### config.mk
export PLATFORM = asap7
export DESIGN_NAME = branch_redirect_ctrl
export DESIGN_NICKNAME = d
export VERILOG_FILES = /design/src/rtl/branch_redirect_ctrl.sv
export SDC_FILE = /design/constraint.sdc
export NUM_CORES = 1
export LEC_CHECK = 0
export BUFFER_PORTS_ARGS = -buffer_cell BUFx2_ASAP7_75t_R
export CAP_MARGIN = 20
export CORE_AREA = 1.5 1.5 15.7 17.4
export CORNER = TC
export CTS_CLUSTER_SIZE = 12
export DETAILED_ROUTE_END_ITERATION = 8
export DIE_AREA = 0 0 17.2 18.9
export PLACE_DENSITY_LB_ADDON = 0.08
export SETUP_SLACK_MARGIN = 50.0
export SLEW_MARGIN = 20
export SYNTH_ARGS = -nofsm -noshare
export SYNTH_HDL_FRONTEND = slang
export SYNTH_SLANG_ARGS = --single-unit
### constraint.sdc
# times in ps, capacitances in fF
create_clock -name clk -period 375 [get_ports clk]
set_input_delay 37.5 -clock clk [delete_from_list [all_inputs] [get_ports clk]]
set_output_delay 37.5 -clock clk [all_outputs]
set_load 5 [all_outputs]
### src/rtl/branch_redirect_ctrl.sv
// Resolves EX-stage branches and jumps. Issues a held redirect to fetch, flushes the front end,
// and raises misalignment and illegal-opcode pulses. Keeps branch and redirect statistics.
module branch_redirect_ctrl #(
    parameter int unsigned XLEN    = 32,
    parameter int unsigned CNT_W   = 16,
    localparam int unsigned BJ_OP_W = 4
) (
    input  logic               clk,
    input  logic               rst,
    input  logic               ex_valid,
    input  logic [BJ_OP_W-1:0] ex_bj_op,
    input  logic               ex_b_taken,
    input  logic [XLEN-1:0]    ex_target,
    input  logic               redir_ready,
    output logic               redir_valid,
    output logic [XLEN-1:0]    redir_pc,
    output logic               flush_front,
    output logic               hold_fetch,
    output logic               trap_misalign,
    output logic [XLEN-1:0]    trap_tval,
    output logic               illegal_bj,
    output logic [CNT_W-1:0]   br_cnt,
    output logic [CNT_W-1:0]   redir_cnt
);

    // EXE_BJOP_* encodings; codes above BGEU are undefined
    localparam logic [BJ_OP_W-1:0] EXE_BJOP_NOOP = BJ_OP_W'(0);
    localparam logic [BJ_OP_W-1:0] EXE_BJOP_JUMP = BJ_OP_W'(1);
    localparam logic [BJ_OP_W-1:0] EXE_BJOP_BEQ  = BJ_OP_W'(2);
    localparam logic [BJ_OP_W-1:0] EXE_BJOP_BNE  = BJ_OP_W'(3);
    localparam logic [BJ_OP_W-1:0] EXE_BJOP_BLT  = BJ_OP_W'(4);
    localparam logic [BJ_OP_W-1:0] EXE_BJOP_BGE  = BJ_OP_W'(5);
    localparam logic [BJ_OP_W-1:0] EXE_BJOP_BLTU = BJ_OP_W'(6);
    localparam logic [BJ_OP_W-1:0] EXE_BJOP_BGEU = BJ_OP_W'(7);

    typedef enum logic {
        IDLE  = 1'b0,
        REDIR = 1'b1
    } state_e;

    state_e             state_q, state_d;
    logic               redir_valid_q, redir_valid_d;
    logic [XLEN-1:0]    redir_pc_q, redir_pc_d;
    logic               flush_q, flush_d;
    logic               hold_q, hold_d;
    logic               trap_q, trap_d;
    logic [XLEN-1:0]    tval_q, tval_d;
    logic               illegal_q, illegal_d;
    logic [CNT_W-1:0]   br_cnt_q, br_cnt_d;
    logic [CNT_W-1:0]   redir_cnt_q, redir_cnt_d;

    logic op_defined;
    logic op_is_cond;
    logic op_taken;
    logic target_aligned;

    // Opcode decode; a jump is always taken whatever the condition unit reports
    always_comb begin
        op_defined     = (ex_bj_op <= EXE_BJOP_BGEU);
        op_is_cond     = (ex_bj_op >= EXE_BJOP_BEQ) && (ex_bj_op <= EXE_BJOP_BGEU);
        op_taken       = (ex_bj_op == EXE_BJOP_JUMP) || (op_is_cond && ex_b_taken);
        target_aligned = (ex_target[1:0] == 2'b00);
    end

    always_ff @(posedge clk) begin
        if (rst) begin
            state_q       <= IDLE;
            redir_valid_q <= 1'b0;
            redir_pc_q    <= '0;
            flush_q       <= 1'b0;
            hold_q        <= 1'b0;
            trap_q        <= 1'b0;
            tval_q        <= '0;
            illegal_q     <= 1'b0;
            br_cnt_q      <= '0;
            redir_cnt_q   <= '0;
        end else begin
            state_q       <= state_d;
            redir_valid_q <= redir_valid_d;
            redir_pc_q    <= redir_pc_d;
            flush_q       <= flush_d;
            hold_q        <= hold_d;
            trap_q        <= trap_d;
            tval_q        <= tval_d;
            illegal_q     <= illegal_d;
            br_cnt_q      <= br_cnt_d;
            redir_cnt_q   <= redir_cnt_d;
        end
    end

    always_comb begin
        state_d       = state_q;
        redir_valid_d = redir_valid_q;
        redir_pc_d    = redir_pc_q;
        flush_d       = flush_q;
        hold_d        = hold_q;
        trap_d        = 1'b0;
        tval_d        = tval_q;
        illegal_d     = 1'b0;
        br_cnt_d      = br_cnt_q;
        redir_cnt_d   = redir_cnt_q;

        unique case (state_q)
            IDLE: begin
                redir_valid_d = 1'b0;
                flush_d       = 1'b0;
                hold_d        = 1'b0;
                if (ex_valid) begin
                    if (!op_defined) begin
                        illegal_d = 1'b1;
                    end else if (ex_bj_op != EXE_BJOP_NOOP) begin
                        if (op_is_cond) begin
                            br_cnt_d = br_cnt_q + CNT_W'(1);
                        end
                        if (op_taken) begin
                            flush_d = 1'b1;
                            if (target_aligned) begin
                                state_d       = REDIR;
                                redir_valid_d = 1'b1;
                                redir_pc_d    = ex_target;
                                hold_d        = 1'b1;
                            end else begin
                                trap_d = 1'b1;
                                tval_d = ex_target;
                            end
                        end
                    end
                end
            end
            // EX contents are wrong-path here; only the fetch handshake matters
            REDIR: begin
                if (redir_ready) begin
                    state_d       = IDLE;
                    redir_valid_d = 1'b0;
                    flush_d       = 1'b0;
                    hold_d        = 1'b0;
                    redir_cnt_d   = redir_cnt_q + CNT_W'(1);
                end
            end
            default: state_d = IDLE;
        endcase
    end

    assign redir_valid   = redir_valid_q;
    assign redir_pc      = redir_pc_q;
    assign flush_front   = flush_q;
    assign hold_fetch    = hold_q;
    assign trap_misalign = trap_q;
    assign trap_tval     = tval_q;
    assign illegal_bj    = illegal_q;
    assign br_cnt        = br_cnt_q;
    assign redir_cnt     = redir_cnt_q;

endmodule

### asap7_excerpts/config.mk
# From asap7/config.mk (excerpt)
# The design's config.mk overrides what is set with ?=.
export DONT_USE_CELLS          = *x1p*_ASAP7* *xp*_ASAP7*
export DONT_USE_CELLS          += SDF* ICG*
export IO_PLACER_H             ?= M4
export IO_PLACER_V             ?= M5
export MIN_ROUTING_LAYER       ?= M2
export MIN_CLK_ROUTING_LAYER   ?= M4
export MAX_ROUTING_LAYER       ?= M7
### asap7_excerpts/tech.lef
# From asap7/lef/asap7_tech_1x_201209.lef (excerpt)
LAYER M2
  TYPE ROUTING ;
  DIRECTION HORIZONTAL ;
  WIDTH 0.018 ;
  PITCH 0.045 0.036 ;
END M2
LAYER M3
  TYPE ROUTING ;
  DIRECTION VERTICAL ;
  PITCH 0.036 ;
  WIDTH 0.018 ;
END M3
LAYER M4
  TYPE ROUTING ;
  DIRECTION HORIZONTAL ;
  PITCH 0.048 ;
  WIDTH 0.024 ;
END M4
LAYER M5
  TYPE ROUTING ;
  DIRECTION VERTICAL ;
  PITCH 0.048 ;
  WIDTH 0.024 ;
END M5
LAYER M6
  TYPE ROUTING ;
  DIRECTION HORIZONTAL ;
  PITCH 0.064 ;
  WIDTH 0.032 ;
END M6
LAYER M7
  TYPE ROUTING ;
  DIRECTION VERTICAL ;
  PITCH 0.064 ;
  WIDTH 0.032 ;
  TYPE ROUTING ;
  DIRECTION VERTICAL ;
END M7
# From asap7/lef/asap7sc7p5t_28_R_1x_220121a.lef (excerpt)
SITE asap7sc7p5t
  CLASS CORE ;
  SIZE 0.054 BY 0.270 ;
END asap7sc7p5t
### asap7_excerpts/setRC.tcl
# From asap7/setRC.tcl (excerpt)
# kohm/um and fF/um, for estimates until the routed wires are extracted.
set_layer_rc -layer M2 -resistance 4.62311E-02 -capacitance 1.84542E-01
set_layer_rc -layer M3 -resistance 3.63251E-02 -capacitance 1.53955E-01
set_layer_rc -layer M4 -resistance 2.03083E-02 -capacitance 1.89434E-01
set_layer_rc -layer M5 -resistance 1.93005E-02 -capacitance 1.71593E-01
set_layer_rc -layer M6 -resistance 1.18619E-02 -capacitance 1.76146E-01
set_layer_rc -layer M7 -resistance 1.25311E-02 -capacitance 1.47030E-01
set_wire_rc -signal -resistance 3.23151E-02 -capacitance 1.73323E-01
set_wire_rc -clock -resistance 5.13971E-02 -capacitance 1.44549E-01
### asap7_excerpts/cells.lib
/* Parts of the Liberty data used for synthesis and timing (excerpt, values as in the source). It
   holds, for a selection of cell families, the type with the most instances after synthesis of the
   first run. Some cells of the worst setup path after synthesis of the first run are included.
   Delay tables are given for some arcs of that path. Units and nominal conditions, the same in each
   file, are given once. Other cells, attributes and tables are omitted. */
/* asap7/lib/NLDM/asap7sc7p5t_INVBUF_RVT_TT_nldm_220122.lib.gz */
library (asap7sc7p5t_INVBUF_RVT_TT_nldm_211120) {
  delay_model : table_lookup;
  capacitive_load_unit (1,ff);
  leakage_power_unit : "1pW";
  time_unit : "1ps";
  voltage_unit : "1V";
  nom_temperature : 25;
  nom_voltage : 0.7;
  operating_conditions (PVT_0P7V_25C) {
    process : 1;
    temperature : 25;
    voltage : 0.7;
  }
  lu_table_template (delay_template_7x7_x1) {
    variable_1 : input_net_transition;
    variable_2 : total_output_net_capacitance;
  }
  cell (BUFx2_ASAP7_75t_R) {
    area : 0.0729;
    leakage_power () {
      value : 136.426;
    }
    pin (Y) {
      direction : output;
      function : "A";
    }
    pin (A) {
      direction : input;
      capacitance : 0.534279;
    }
  }
  cell (BUFx6f_ASAP7_75t_R) {
    area : 0.1458;
    pin (Y) {
      direction : output;
      function : "A";
      timing () {
        related_pin : "A";
        timing_sense : positive_unate;
        timing_type : combinational;
        cell_fall (delay_template_7x7_x1) {
          index_1 ("5, 10, 20, 40, 80, 160, 320");
          index_2 ("2.88, 5.76, 11.52, 23.04, 46.08, 92.16, 184.32");
          values ( \
            "15.8558, 18.1043, 21.8641, 28.5753, 41.4033, 66.7055, 117.228", \
            "17.6858, 19.9362, 23.7036, 30.4251, 43.2495, 68.5685, 119.083", \
            "21.2604, 23.4789, 27.2467, 33.9522, 46.7578, 72.028, 122.543", \
            "27.2737, 29.6023, 33.501, 40.2615, 53.0502, 78.4474, 128.971", \
            "35.5785, 38.1133, 42.1747, 49.1103, 61.9839, 87.2891, 137.748", \
            "46.8189, 49.6562, 54.0969, 61.3466, 74.2953, 99.6163, 150.213", \
            "62.2754, 65.5446, 70.569, 78.3292, 91.6669, 116.761, 167" \
          );
        }
      }
    }
    pin (A) {
      direction : input;
      capacitance : 1.20287;
    }
  }
  cell (INVx1_ASAP7_75t_R) {
    area : 0.04374;
    leakage_power () {
      value : 51.1588;
    }
    pin (Y) {
      direction : output;
      function : "!A";
    }
    pin (A) {
      direction : input;
      capacitance : 0.619928;
    }
  }
}
/* asap7/lib/NLDM/asap7sc7p5t_OA_RVT_TT_nldm_211120.lib.gz */
library (asap7sc7p5t_OA_RVT_TT_nldm_211120) {
  cell (OA211x2_ASAP7_75t_R) {
    area : 0.11664;
    leakage_power () {
      value : 158.446;
    }
    pin (Y) {
      direction : output;
      function : "(A1 * B * C) + (A2 * B * C)";
    }
    pin (A1) {
      direction : input;
      capacitance : 0.488092;
    }
    pin (A2) {
      direction : input;
      capacitance : 0.516908;
    }
    pin (B) {
      direction : input;
      capacitance : 0.393812;
    }
    pin (C) {
      direction : input;
      capacitance : 0.404454;
    }
  }
}
/* asap7/lib/NLDM/asap7sc7p5t_SEQ_RVT_TT_nldm_220123.lib */
library (asap7sc7p5t_SEQ_RVT_TT_nldm_220123) {
  lu_table_template (delay_template_7x7) {
    variable_1 : input_net_transition;
    variable_2 : total_output_net_capacitance;
  }
  cell (DFFHQNx1_ASAP7_75t_R) {
    area : 0.2916;
    leakage_power () {
      value : 229.737;
    }
    pin (QN) {
      direction : output;
      function : "IQN";
      timing () {
        related_pin : "CLK";
        timing_sense : non_unate;
        timing_type : rising_edge;
        cell_fall (delay_template_7x7) {
          index_1 ("5, 10, 20, 40, 80, 160, 320");
          index_2 ("0.72, 1.44, 2.88, 5.76, 11.52, 23.04, 46.08");
          values ( \
            "45.3965, 50.6291, 58.9449, 71.3712, 92.0028, 130.155, 205.035", \
            "47.1353, 52.3665, 60.6831, 73.1098, 93.7363, 131.906, 206.78", \
            "50.4067, 55.6394, 63.9543, 76.3841, 97.0178, 135.181, 210.049", \
            "56.0443, 61.2689, 69.5821, 82.014, 102.663, 140.816, 215.688", \
            "63.7522, 69.0054, 77.3232, 89.7627, 110.403, 148.556, 223.446", \
            "74.2208, 79.4393, 87.7537, 100.194, 120.85, 159.017, 233.905", \
            "88.24, 93.4425, 101.744, 114.199, 134.848, 173.039, 247.907" \
          );
        }
      }
    }
    pin (CLK) {
      direction : input;
      capacitance : 0.474736;
    }
    pin (D) {
      direction : input;
      capacitance : 0.558822;
    }
    ff (IQN,IQNN) {
      clocked_on : "CLK";
      next_state : "!D";
    }
  }
}
/* asap7/lib/NLDM/asap7sc7p5t_SIMPLE_RVT_TT_nldm_211120.lib.gz */
library (asap7sc7p5t_SIMPLE_RVT_TT_nldm_211120) {
  cell (NAND2x1_ASAP7_75t_R) {
    area : 0.08748;
    leakage_power () {
      value : 91.2355;
    }
    pin (Y) {
      direction : output;
      function : "(!A) + (!B)";
    }
    pin (A) {
      direction : input;
      capacitance : 0.990183;
    }
    pin (B) {
      direction : input;
      capacitance : 0.990331;
    }
  }
}
-- Word-level counts from Yosys, hierarchy flattened
Index checks and enable logic that the tools add are counted.
- output and inout bits: 101
- logic and storage cells: 48
- input port bits: 41
- flip-flop bits (word level): 101
- bitwise operators: 6
- mux-type cells: 16
- eq/ne operators: 2
- magnitude comparators: 2
- reduce and logical (&&, ||, !) cells: 11
- $add $sub $neg: 2
- operator list (cell ; number):
    adder 16 x 1 -> 16 bit (second input constant) ; 2
    2-to-1 mux 1 bit ; 13
    AND reduction 6 bit ; 2
    NOT 1 bit ; 6
    one-hot mux 1 bit (2 select lines) ; 3
    OR reduction 6 bit ; 1
    AND reduction 5 bit ; 1
    == test 4 x 1 -> 1 bit (second input constant) ; 1
    >= comparator 4 x 2 -> 1 bit (second input constant) ; 1
    less-or-equal comparator 4 x 3 -> 1 bit (second input constant) ; 1
    nonzero test 4 bit ; 1
    OR reduction 3 bit ; 1
    logical AND 1 bit ; 2
    logical NOT 2 bit ; 1
    inequality test 2 bit (second input constant) ; 1
    AND reduction 2 bit ; 1
    logical OR 1 bit ; 1

-- Logic depth before layout (Yosys ltp)
Gate-level depths: netlist of the first run.
- depth in word-level cells: 9
- depth in mapped cells: 8
- depth with buffers taken out: 5

-- Worst setup path before layout of the first run
OpenSTA, ideal clock, no wires.
- kind: register to register
- start point: register redir_cnt_q[2] (netlist: redir_cnt[2])
- end point: register redir_cnt_q[15] (netlist: redir_cnt[15])
- arrival: 281.8 ps
- library setup time: 20.2 ps
- path buffers: 2
- data required time: 354.8 ps
- path slack: 73.0 ps
- period minus slack after synthesis: 302.0 ps
- cell stages (with the launch flop): 8
- cell sequence: DFFHQNx1 -> OR3x1 -> OR5x1 -> BUFx3 -> OR5x1 -> BUFx6f -> OAI21x1 -> AND3x2
- cells in the longest elaborated chain, start to end: 1
- ends and longest elaborated chain (what ; line ; RTL):
    start, declared ; 50 ; logic [CNT_W-1:0] redir_cnt_q, redir_cnt_d;
    start signal, assigned ; 87 ; redir_cnt_q <= redir_cnt_d;
    adder 16 x 1 -> 16 bit ; 137 ; redir_cnt_d = redir_cnt_q + CNT_W'(1);
No other way between the ends.
A chain may end at the register's enable or synchronous reset.

-- Final worst setup path of the first run
Same ends and word-level chain as after synthesis.

-- Cells and area after synthesis of the first run, for the excerpt's cell types
- cells by type (library cell ; number ; total area (um^2)):
    INVx1 ; 103 ; 4.505
    DFFHQNx1 ; 101 ; 29.452
    NAND2x1 ; 73 ; 6.386
    OA211x2 ; 62 ; 7.232
    BUFx2 ; 28 ; 2.041
    BUFx6f ; 1 ; 0.146
    types not in the excerpt (18) ; 112 ; 11.445
    all cells ; 480 ; 61.207

-- Worst setup path after synthesis of the first run, arc by arc
OpenSTA, ideal clock, no wires.
- kind: register to register
- clock arrival at the launching flip-flop: 0.0 ps
- arc by arc (library cell ; timing arc ; edge in and out ; input transition (ps) ; fanout ; output load (fF) ; cell delay (ps)):
    DFFHQNx1 ; CLK -> QN ; rise -> fall ; 0.0 ; 4 ; 2.98 ; 57.6
    OR3x1 ; B -> Y ; fall -> fall ; 35.6 ; 3 ; 2.09 ; 40.8
    OR5x1 ; E -> Y ; fall -> fall ; 21.4 ; 1 ; 0.63 ; 48.1
    BUFx3 ; A -> Y ; fall -> fall ; 15.6 ; 8 ; 4.73 ; 25.0
    OR5x1 ; C -> Y ; fall -> fall ; 15.3 ; 1 ; 1.20 ; 48.2
    BUFx6f ; A -> Y ; fall -> fall ; 19.9 ; 6 ; 5.15 ; 23.0
    OAI21x1 ; A1 -> Y ; fall -> rise ; 10.7 ; 1 ; 0.58 ; 11.5
    AND3x2 ; C -> Y ; rise -> rise ; 14.0 ; 1 ; 0.56 ; 27.6
- arrival: 281.8 ps
- data required time: 354.8 ps
- path slack: 73.0 ps

==> results_dict.tcl, run 1 <==
set metrics [dict create \
    start_util_pct 27.6 \
    setup_violations 0 \
    grt_max_degree 97 \
    clockRootBuffer "BUFx4" \
    viasPerCell 5.95 \
    rsz0062_at_grt "no" \
    clk_pin_slew_worst_paths_ps 32 \
    die_y_um 18.9 \
    worstPathArrival_ps 369 \
    num-fill-cells 1102 \
    yosysWarnings 1 \
    cp-startpoint "redir_cnt[2]" \
    crit_fanout 8 \
    dr.pass1.iters 2 \
    h-tree-depth 3 \
    regToRegSetupSlack_ps 61 \
    cp.required_ps 429 \
    startpoint_type "flip-flop" \
    wl_per_cell_um 1.86 \
    setup_slack_ps 60.7 \
    vias 4563 \
    cts_tree "built" \
    worstSetupEndpointType "flip-flop" \
    syn_inst 480 \
    diodes 0 \
    skew_ps 5.27 \
    area_growth_pct 28.3 \
    pin_count 142 \
    ys.flop_type "DFFHQNx1" \
    critPathKind "reg -> reg" \
    synth.cell_area_um2 61.2 \
    ys_seq_area_share_pct 48.1 \
    final_antenna_net_count 0 \
    drt-total-wl_um 1430 \
    ys_ff_latch 101 \
    dr_wl_m3_um 616 \
    finalCritPeriodShare_pct 83.8 \
    numCtsBuffers 9 \
    drt-initial-drc-count 91 \
    cts.path.max_buffers 2 \
    max-slew-margin-rel_pct 61.8 \
    p_per_area_nw_per_um2 8050 \
    ys_types 24 \
    drive_gt1_share_pct 45.3 \
    ys_async_sr_fraction_pct 0 \
    status "complete, no violations" \
    hold_class "in -> reg" \
    drv_cap 0 \
    insertion_delay_ps 68 \
    m2Wirelength_um 637 \
    core_um2 222 \
    cellLeakagePower_nw 76.3 \
    worst-r2r-cell-count 5 \
    crit_end "redir_cnt[15]" \
    syn_nets 521 \
    num_rows 58 \
    die_area_um2 325 \
    drv_slew 0 \
    grt_pass1_vias 4335 \
    dpl.hpwl_um 1030 \
    rr_startpoint "redir_cnt[2]" \
    grt-ovfl-total 0 \
    cts.sinks 101 \
    fp.dieW_um 17.2 \
    syn-mean-instance-area_um2 0.128 \
    rr_endpoint "redir_cnt[15]" \
    synth_top_area_cell "DFFHQNx1" \
    fin_hold_ws_ps 5.89 \
    yosysTopAreaCellShare_pct 48.1 \
    setup-tns-final_ps 0 \
    nNetsFinal 687 \
    fmax_mhz 3180 \
    yosysMostFrequentCell "INVx1" \
    grt_usage_pct 5.36 \
    tightest_slew_ps 122 \
    grt_pass1_wl_um 2270 \
    place_congestion 0.514 \
    drc 0 \
    hold_violations 0 \
    portBuffers 141 \
    fin_crit_ps 314 \
    yosys-top-cells-area "DFFHQNx1 48%, OA211x2 12%, NAND2x1 10%" \
    wl_m4_um 105 \
    dp_slack_ps 53.6 \
    ir_drop_v 0.00189 \
    synth_commonest_cells "103 x INVx1, 101 x DFFHQNx1, 73 x NAND2x1, 62 x OA211x2, 28 x BUFx2" \
]
layout make-up:
class	count	area (um2)	area share (%)
Inverter	103	4.52	5.76
Clock inverter	3	0.350	0.446
Multi-Input combinational cell	246	25.0	31.9
Timing Repair Buffer	185	13.8	17.5
Sequential cell	101	29.5	37.5
Tap cell	116	3.38	4.31
Clock buffer	13	2.03	2.58
sequential cells by signal, indices dropped and copies added, names as in the netlist, 16 cells and up:
signal	flops
redir_pc	32
trap_tval	32
redir_cnt	16
br_cnt	16
critical path, cell delays in order, from the launching register on:
cell,delay [ps]
DFFHQNx1,66
OR3x1,42
OR5x2,72
OR5x2,72
OAI21x1,18
AND3x2,29
through the flow:
| stage | utilization, % | std cells | power [mW] | area (um2) |
|---|---|---|---|---|
| after floorplan | - | 480 | 0.390 | 61.2 |
| after global placement | 33.0 | 712 | 0.412 | 73.2 |
| after detailed placement | 33.0 | 712 | 0.412 | 73.2 |
| after CTS | 35.3 | 765 | 0.638 | 78.3 |
| after global routing | 35.4 | 767 | 0.651 | 78.5 |
| final | 35.4 | 767 | 0.632 | 78.5 |
report_power, final:
part | switching (mW) | total (mW) | internal, mW
clock network | 0.117 | 0.228 | 0.112
logic | 0.0391 | 0.0703 | 0.0312
registers | 0.00551 | 0.333 | 0.328
layout by cell type (no fill, tap or decap), drive strengths merged:
cell type / synthesis / layout
BUF: 30 / 198
INV: 103 / 106
DFFHQN: 101 / 101
NAND2: 73 / 73
OA211: 62 / 62
AND3: 21 / 21
OR3: 19 / 19
OAI21: 13 / 13
AND2: 10 / 10
XNOR2: 9 / 9
OR4: 8 / 8
OR2: 8 / 8
NOR2: 6 / 6
AOI21: 5 / 5
OR5: 5 / 5
OA21: 2 / 2
AO32: 2 / 2
AO21: 1 / 1
NAND3: 1 / 1
AND4: 1 / 1
routing by layer:
layer	global-route usage, %	share of wire, %	up-vias
M7	0	0	-
M6	0	0	0
M5	2.28	4.9	0
M4	2.17	7.3	78
M3	9.36	43	237
M2	12.7	45	2383
M1	-	-	1865
worst min-delay path by stage:
stage | startpoint | slack, ps | end | depth (start not counted)
6_report | ex_bj_op[3] | 6 | illegal_bj | 3
4_1_cts | ex_bj_op[3] | 1 | illegal_bj | 3
5_1_grt | ex_bj_op[3] | 1 | illegal_bj | 3
2_1_floorplan | ex_bj_op[3] | 40 | illegal_bj | 1
3_3_place_gp | redir_pc[0] | 59 | redir_pc[0] | 2
3_5_place_dp | redir_pc[1] | 60 | redir_pc[1] | 2
cells by family after synthesis:
| logic type | Yosys count | share of synthesized area (%) |
|---|---|---|
| AOI/OAI and AO/OA | 85 | 16.1 |
| xor gates and xnor gates | 9 | 2.38 |
| and+or+nand+nor | 152 | 22.3 |
| buffers and inverters | 133 | 11.1 |
| DFF | 101 | 48.1 |
repair_timing:
| item | CTS | global route |
|---|---|---|
| setup endpoints to repair | 0 | 1 |
| resized for setup | 0 | 2 |
| hold endpoints to repair | 68 | 0 |
| setup buffers | 0 | 2 |
| hold buffers | 37 | 0 |
(Power assumes the default switching activity.)
==> run 2: changes to the inputs <==
==> constraint.sdc (replaced) <==
# times in ps, capacitances in fF
create_clock -name clk -period 310 [get_ports clk]
set_input_delay 31 -clock clk [delete_from_list [all_inputs] [get_ports clk]]
set_output_delay 31 -clock clk [all_outputs]
set_load 5 [all_outputs]
==> run 2 against run 1 <==
Against the previous run: cell count grew 5.1%; hold slack better by 0.33 ps; critical path type unchanged; total power increased by 12%.
==> results_dict.tcl, run 2 (same netlist as run 1, synthesis figures left out) <==
set metrics [dict create \
    status "complete, no violations" \
    slowest_stage "DFFHQNx2" \
    grt_pass1_wl_um 2270 \
    setup_violations 0 \
    p_per_area_nw_per_um2 8370 \
    tightest_slew_ps 124 \
    worst-r2r-cell-count 6 \
    clockRootBuffer "BUFx4" \
    rr_startpoint "state_q" \
    cp.required_ps 368 \
    worstHoldStart "rst" \
    critPathBufInv 2 \
    drv_cap 0 \
    fp.dieW_um 17.2 \
    startpoint_type "flip-flop" \
    final_antenna_net_count 0 \
    fin_util_pct 38.2 \
    cts.sinks 101 \
    start_util_pct 27.6 \
    drt-total-wl_um 1580 \
    rsz0062_at_grt "yes" \
    drt-initial-drc-count 41 \
    num-fill-cells 1175 \
    drive_gt1_share_pct 51.6 \
    cpPeakStageDelay_ps 72 \
    ir_drop_v 0.00226 \
    grt_max_degree 62 \
    power.internal_uw 516 \
    rr_endpoint "redir_cnt[10]" \
    portBuffers 141 \
    worstSetupEndpointType "flip-flop" \
    dr.pass1.iters 3 \
    drv_slew 0 \
    fmax_mhz 3630 \
    max-slew-margin-rel_pct 61.3 \
    path_cells "BUFx6f -> OR5x1 -> BUFx3 -> OR4x1 -> XNOR2x2 -> AND2x2" \
    wl_per_cell_um 1.95 \
    cts.path.max_buffers 2 \
    nNetsFinal 727 \
    whs_path_depth 3 \
    grt_pass1_vias 4456 \
    m2Wirelength_um 672 \
    pin_count 142 \
    final_common_cell "BUFx2" \
    final_cell_mix "181 x BUFx2, 102 x INVx1, 100 x DFFHQNx1" \
    die_area_um2 325 \
    cts_tree "built" \
    regToRegSetupSlack_ps 35 \
    dr_wl_m3_um 711 \
    num_rows 58 \
    clk_pin_slew_worst_paths_ps 30 \
    insertion_delay_ps 67 \
    netSwitchingPower_uw 192 \
    drc 0 \
    viasPerCell 5.92 \
    hold_class "in -> reg" \
    grt_usage_pct 5.32 \
    place_congestion 0.524 \
    numCtsBuffers 9 \
    h-tree-depth 3 \
    min_to "br_cnt[13]" \
    pwr-share-comb_pct 13.6 \
    finalCritPeriodShare_pct 88.9 \
    fin_crit_ps 275 \
    p_sw_share_pct 27.1 \
    regArea_um2 29.5 \
    skew_ps 5.16 \
    area_growth_pct 38.2 \
    highest_layer "M5" \
    setup-tns-final_ps 0 \
    crit_fanout 7 \
    critPathKind "reg -> reg" \
    wl_m4_um 124 \
    dpl.hpwl_um 1030 \
    multi_input_area_um2 26.4 \
    clkPwrFrac_pct 29.5 \
    diodes 0 \
    worstPathArrival_ps 334 \
    cellLeakagePower_nw 91.4 \
    die_y_um 18.9 \
    crit_family "simple AND/OR/NAND/NOR gates" \
    hold_violations 0 \
    core_um2 222 \
    pwr-share-seq_pct 57.0 \
    vias 4770 \
    grt-ovfl-total 0 \
]
## run 2: changes by cell type in the layout (fill, tap and decap cells not counted), moves of 3 or more
cell and change:
NAND2x1 -18, BUFx3 +19, BUFx2 +3, BUFx12f +7, INVx6 -3, BUFx6f +7
INVx3 +3, NAND2x2 +18
## run 2: how the worst max path moves through the flow
stage | startpoint | end | cells after the start
after floorplan | redir_cnt[2] | redir_cnt[15] | 7
after global placement | state_q | br_cnt[7] | 5
after detailed placement | state_q | br_cnt[7] | 5
after CTS | redir_cnt[2] | redir_cnt[10] | 6
after global routing | state_q | redir_cnt[10] | 6
final | state_q | redir_cnt[10] | 6
## run 2: area by class of cell
| type | instances | share of cell area [%] |
|---|---|---|
| clock inverter | 5 | 0.500 |
| multi-input combinational | 246 | 31.2 |
| inverter | 103 | 5.34 |
| clock buffer | 10 | 1.33 |
| timing repair buffer | 225 | 22.8 |
| sequential | 101 | 34.8 |
| tap | 116 | 4.00 |
## run 2: power by group through the flow
stage	Combinational, mW	Clock, mW	Sequential, mW
finish	0.0960	0.209	0.403
global route	0.102	0.225	0.404
CTS	0.0876	0.214	0.403
detailed placement	0.0782	0	0.420
global placement	0.0783	0	0.420
floorplan	0.0534	0	0.419
## run 2: stage by stage
step                hold slack (ps)  power [mW]  worst slack, ps  area [um2]  cells
floorplan                      33.8       0.473             15.1        61.5    480
global placement               57.4       0.498             19.3        73.7    718
detailed placement             57.4       0.498             16.8        73.7    718
CTS                            3.36       0.705             40.1        79.4    783
global route                   1.41       0.730             28.8        84.6    806
finish                         6.22       0.708             34.5        84.6    806
## run 2: metal layers
metal | up-vias | track usage [%]
M7 | - | 0
M6 | 0 | 0
M5 | 0 | 1.97
M4 | 80 | 2.29
M3 | 259 | 9.70
M2 | 2488 | 12.2
M1 | 1943 | -
## run 2: tightest hold or removal path, delay by kind of cell
kind	cells	cell delay (ps)
buf+inv	2	43
compound gates	1	13
## run 2: timing repair
item	4_1_cts	5_1_grt
gates cloned	0	10
endpoints found under the setup margin	67	76
setup buffers	10	13
hold buffers	40	0
endpoints found under the hold margin	68	0
gates resized for setup	8	61
pin swaps	9	13
==> run 3: changes to the inputs <==
--- a/config.mk
+++ b/config.mk
@@ -12,8 +12,8 @@
 export CTS_CLUSTER_SIZE = 12
 export DETAILED_ROUTE_END_ITERATION = 8
 export DIE_AREA = 0 0 17.2 18.9
+export HOLD_SLACK_MARGIN = 8.0
 export PLACE_DENSITY_LB_ADDON = 0.08
-export SETUP_SLACK_MARGIN = 50.0
 export SLEW_MARGIN = 20
 export SYNTH_ARGS = -nofsm -noshare
 export SYNTH_HDL_FRONTEND = slang
==> run 3 against run 2 <==
Against the previous run: critical path type unchanged; global-route usage grew 0.074 points; largest power group unchanged; non-clock buffer count grew 1; clock skew shrank 0.23 ps; cell count grew 0.12%; sequential power is essentially flat.
==> results_dict.tcl, run 3 (same netlist as run 1, synthesis figures left out) <==
set metrics [dict create \
    rsz0062_at_grt "no" \
    final_cell_mix "210 x BUFx2, 102 x INVx1, 101 x DFFHQNx1" \
    path_cells "OR3x1 -> OR5x2 -> OR5x2 -> OAI21x1 -> AND3x2" \
    worstSetupEndpointType "flip-flop" \
    min_to "redir_pc[20]" \
    cts.sinks 101 \
    dr_wl_m3_um 631 \
    cts_tree "built" \
    final_common_cell "BUFx2" \
    skew_ps 4.94 \
    grt-ovfl-total 0 \
    start_util_pct 27.6 \
    placed_cells 722 \
    ir_drop_v 0.00263 \
    whs_path_depth 3 \
    crit_fanout 6 \
    regToRegSetupSlack_ps 12 \
    num_rows 58 \
    nNetsFinal 728 \
    power_uw 768 \
    drv_cap 0 \
    place_congestion 0.514 \
    wl_m4_um 110 \
    grt_usage_pct 5.39 \
    vias 4780 \
    m2Wirelength_um 649 \
    grt_max_degree 45 \
    h-tree-depth 3 \
    max-slew-margin-rel_pct 68.7 \
    worstHoldStart "ex_target[20]" \
    p_per_area_nw_per_um2 9410 \
    core_um2 222 \
    fmax_mhz 3350 \
    fin_crit_ps 298 \
    setup_violations 0 \
    num-fill-cells 1153 \
    numCtsBuffers 9 \
    grt_pass1_vias 4382 \
    worst-r2r-cell-count 5 \
    insertion_delay_ps 67 \
    drt-initial-drc-count 71 \
    hold_violations 0 \
    cpPeakStageDelay_ps 73 \
    clockRootBuffer "BUFx4" \
    final_antenna_net_count 0 \
    portBuffers 141 \
    dr.pass1.iters 4 \
    drive_gt1_share_pct 48.5 \
    worstPathArrival_ps 353 \
    viasPerCell 5.92 \
    diodes 0 \
    slowest_stage "OR5x2" \
    cp.required_ps 365 \
    fin_cells 807 \
    dp_slack_ps 3.28 \
    grt_pass1_wl_um 2280 \
    rr_endpoint "redir_cnt[15]" \
    drt-total-wl_um 1460 \
    die_area_um2 325 \
    drc 0 \
    area_growth_pct 33.3 \
    finalCritPeriodShare_pct 96.1 \
    crit_top_cell "OR5x2" \
    wl_per_cell_um 1.81 \
    critPathKind "reg -> reg" \
    pin_count 142 \
    setup-tns-final_ps 0 \
    cts.path.max_buffers 2 \
    die_y_um 18.9 \
    dpl.hpwl_um 1050 \
    drv_slew 0 \
    tightest_slew_ps 100 \
    rr_startpoint "redir_cnt[3]" \
    status "complete, no violations" \
    cellLeakagePower_nw 80.4 \
    clk_pin_slew_worst_paths_ps 30 \
    fp.dieW_um 17.2 \
    startpoint_type "flip-flop" \
    hold_class "in -> reg" \
    setup_slack_ps 11.9 \
]
-- run 3: cell types whose count changed in the layout (fill, tap and decap cells not counted), moves of 6 or more --
cell,delta
NAND2x2,-18
NAND2x1,+18
BUFx6f,-6
BUFx12f,-7
BUFx3,-10
BUFx2,+29
-- run 3: cell type report --
type	instances	area (um2)	area share [%]
Timing Repair Buffer	226	17.0	20.8
Sequential cell	101	29.5	36.1
Clock inverter	2	0.219	0.268
Tap cell	116	3.38	4.15
Inverter	103	4.52	5.54
Clock buffer	13	2.07	2.54
Multi-Input combinational cell	246	25.0	30.6
-- run 3: worst max path at each step --
stage / from / to / slack [ps] / cells after the start
floorplan: redir_cnt[2] / redir_cnt[15] / 8 / 7
global placement: redir_cnt[3] / redir_cnt[15] / 4 / 5
detailed placement: redir_cnt[3] / redir_cnt[15] / 3 / 5
CTS: redir_cnt[3] / redir_cnt[15] / 2 / 5
global route: redir_cnt[3] / redir_cnt[15] / 3 / 5
finish: redir_cnt[3] / redir_cnt[15] / 12 / 5
-- run 3: power breakdown --
group	leakage (nW)	switching [mW]	internal (mW)
sequential	22.2	0.00659	0.396
combinational	55.0	0.0493	0.0433
clock	3.16	0.134	0.138
-- run 3: routing by layer --
metal / share of wire [%] / global-route usage, % / up-vias
M6: 0 / 0 / 0
M7: 0 / 0 / -
M5: 4.7 / 2.17 / 0
M2: 44 / 12.7 / 2492
M4: 7.5 / 2.03 / 79
M1: - / - / 1946
M3: 43 / 9.64 / 263
-- run 3: stage by stage --
step                util (%)  cell area (um2)  hold WS (ps)
finish                  36.8             81.6          12.7
global route            36.8             81.6          8.05
CTS                     36.4             80.7          8.03
detailed placement      33.5             74.2          55.9
global placement        33.5             74.2          56.8
floorplan                  -             61.2          33.8
-- run 3: what timing repair did --
action,4_1_cts,5_1_grt
resized for setup,0,2
hold buffers,59,9
endpoints found under the setup margin,0,2
setup buffers,0,2
hold endpoints to repair,70,16
-- run 3: worst max-delay path: cells and delay by family (launching register included) --
kind               cells  cell delay, ps
AOI/OAI and AO/OA      1              19
and+or+nand+nor        4             209
DFF                    1              57
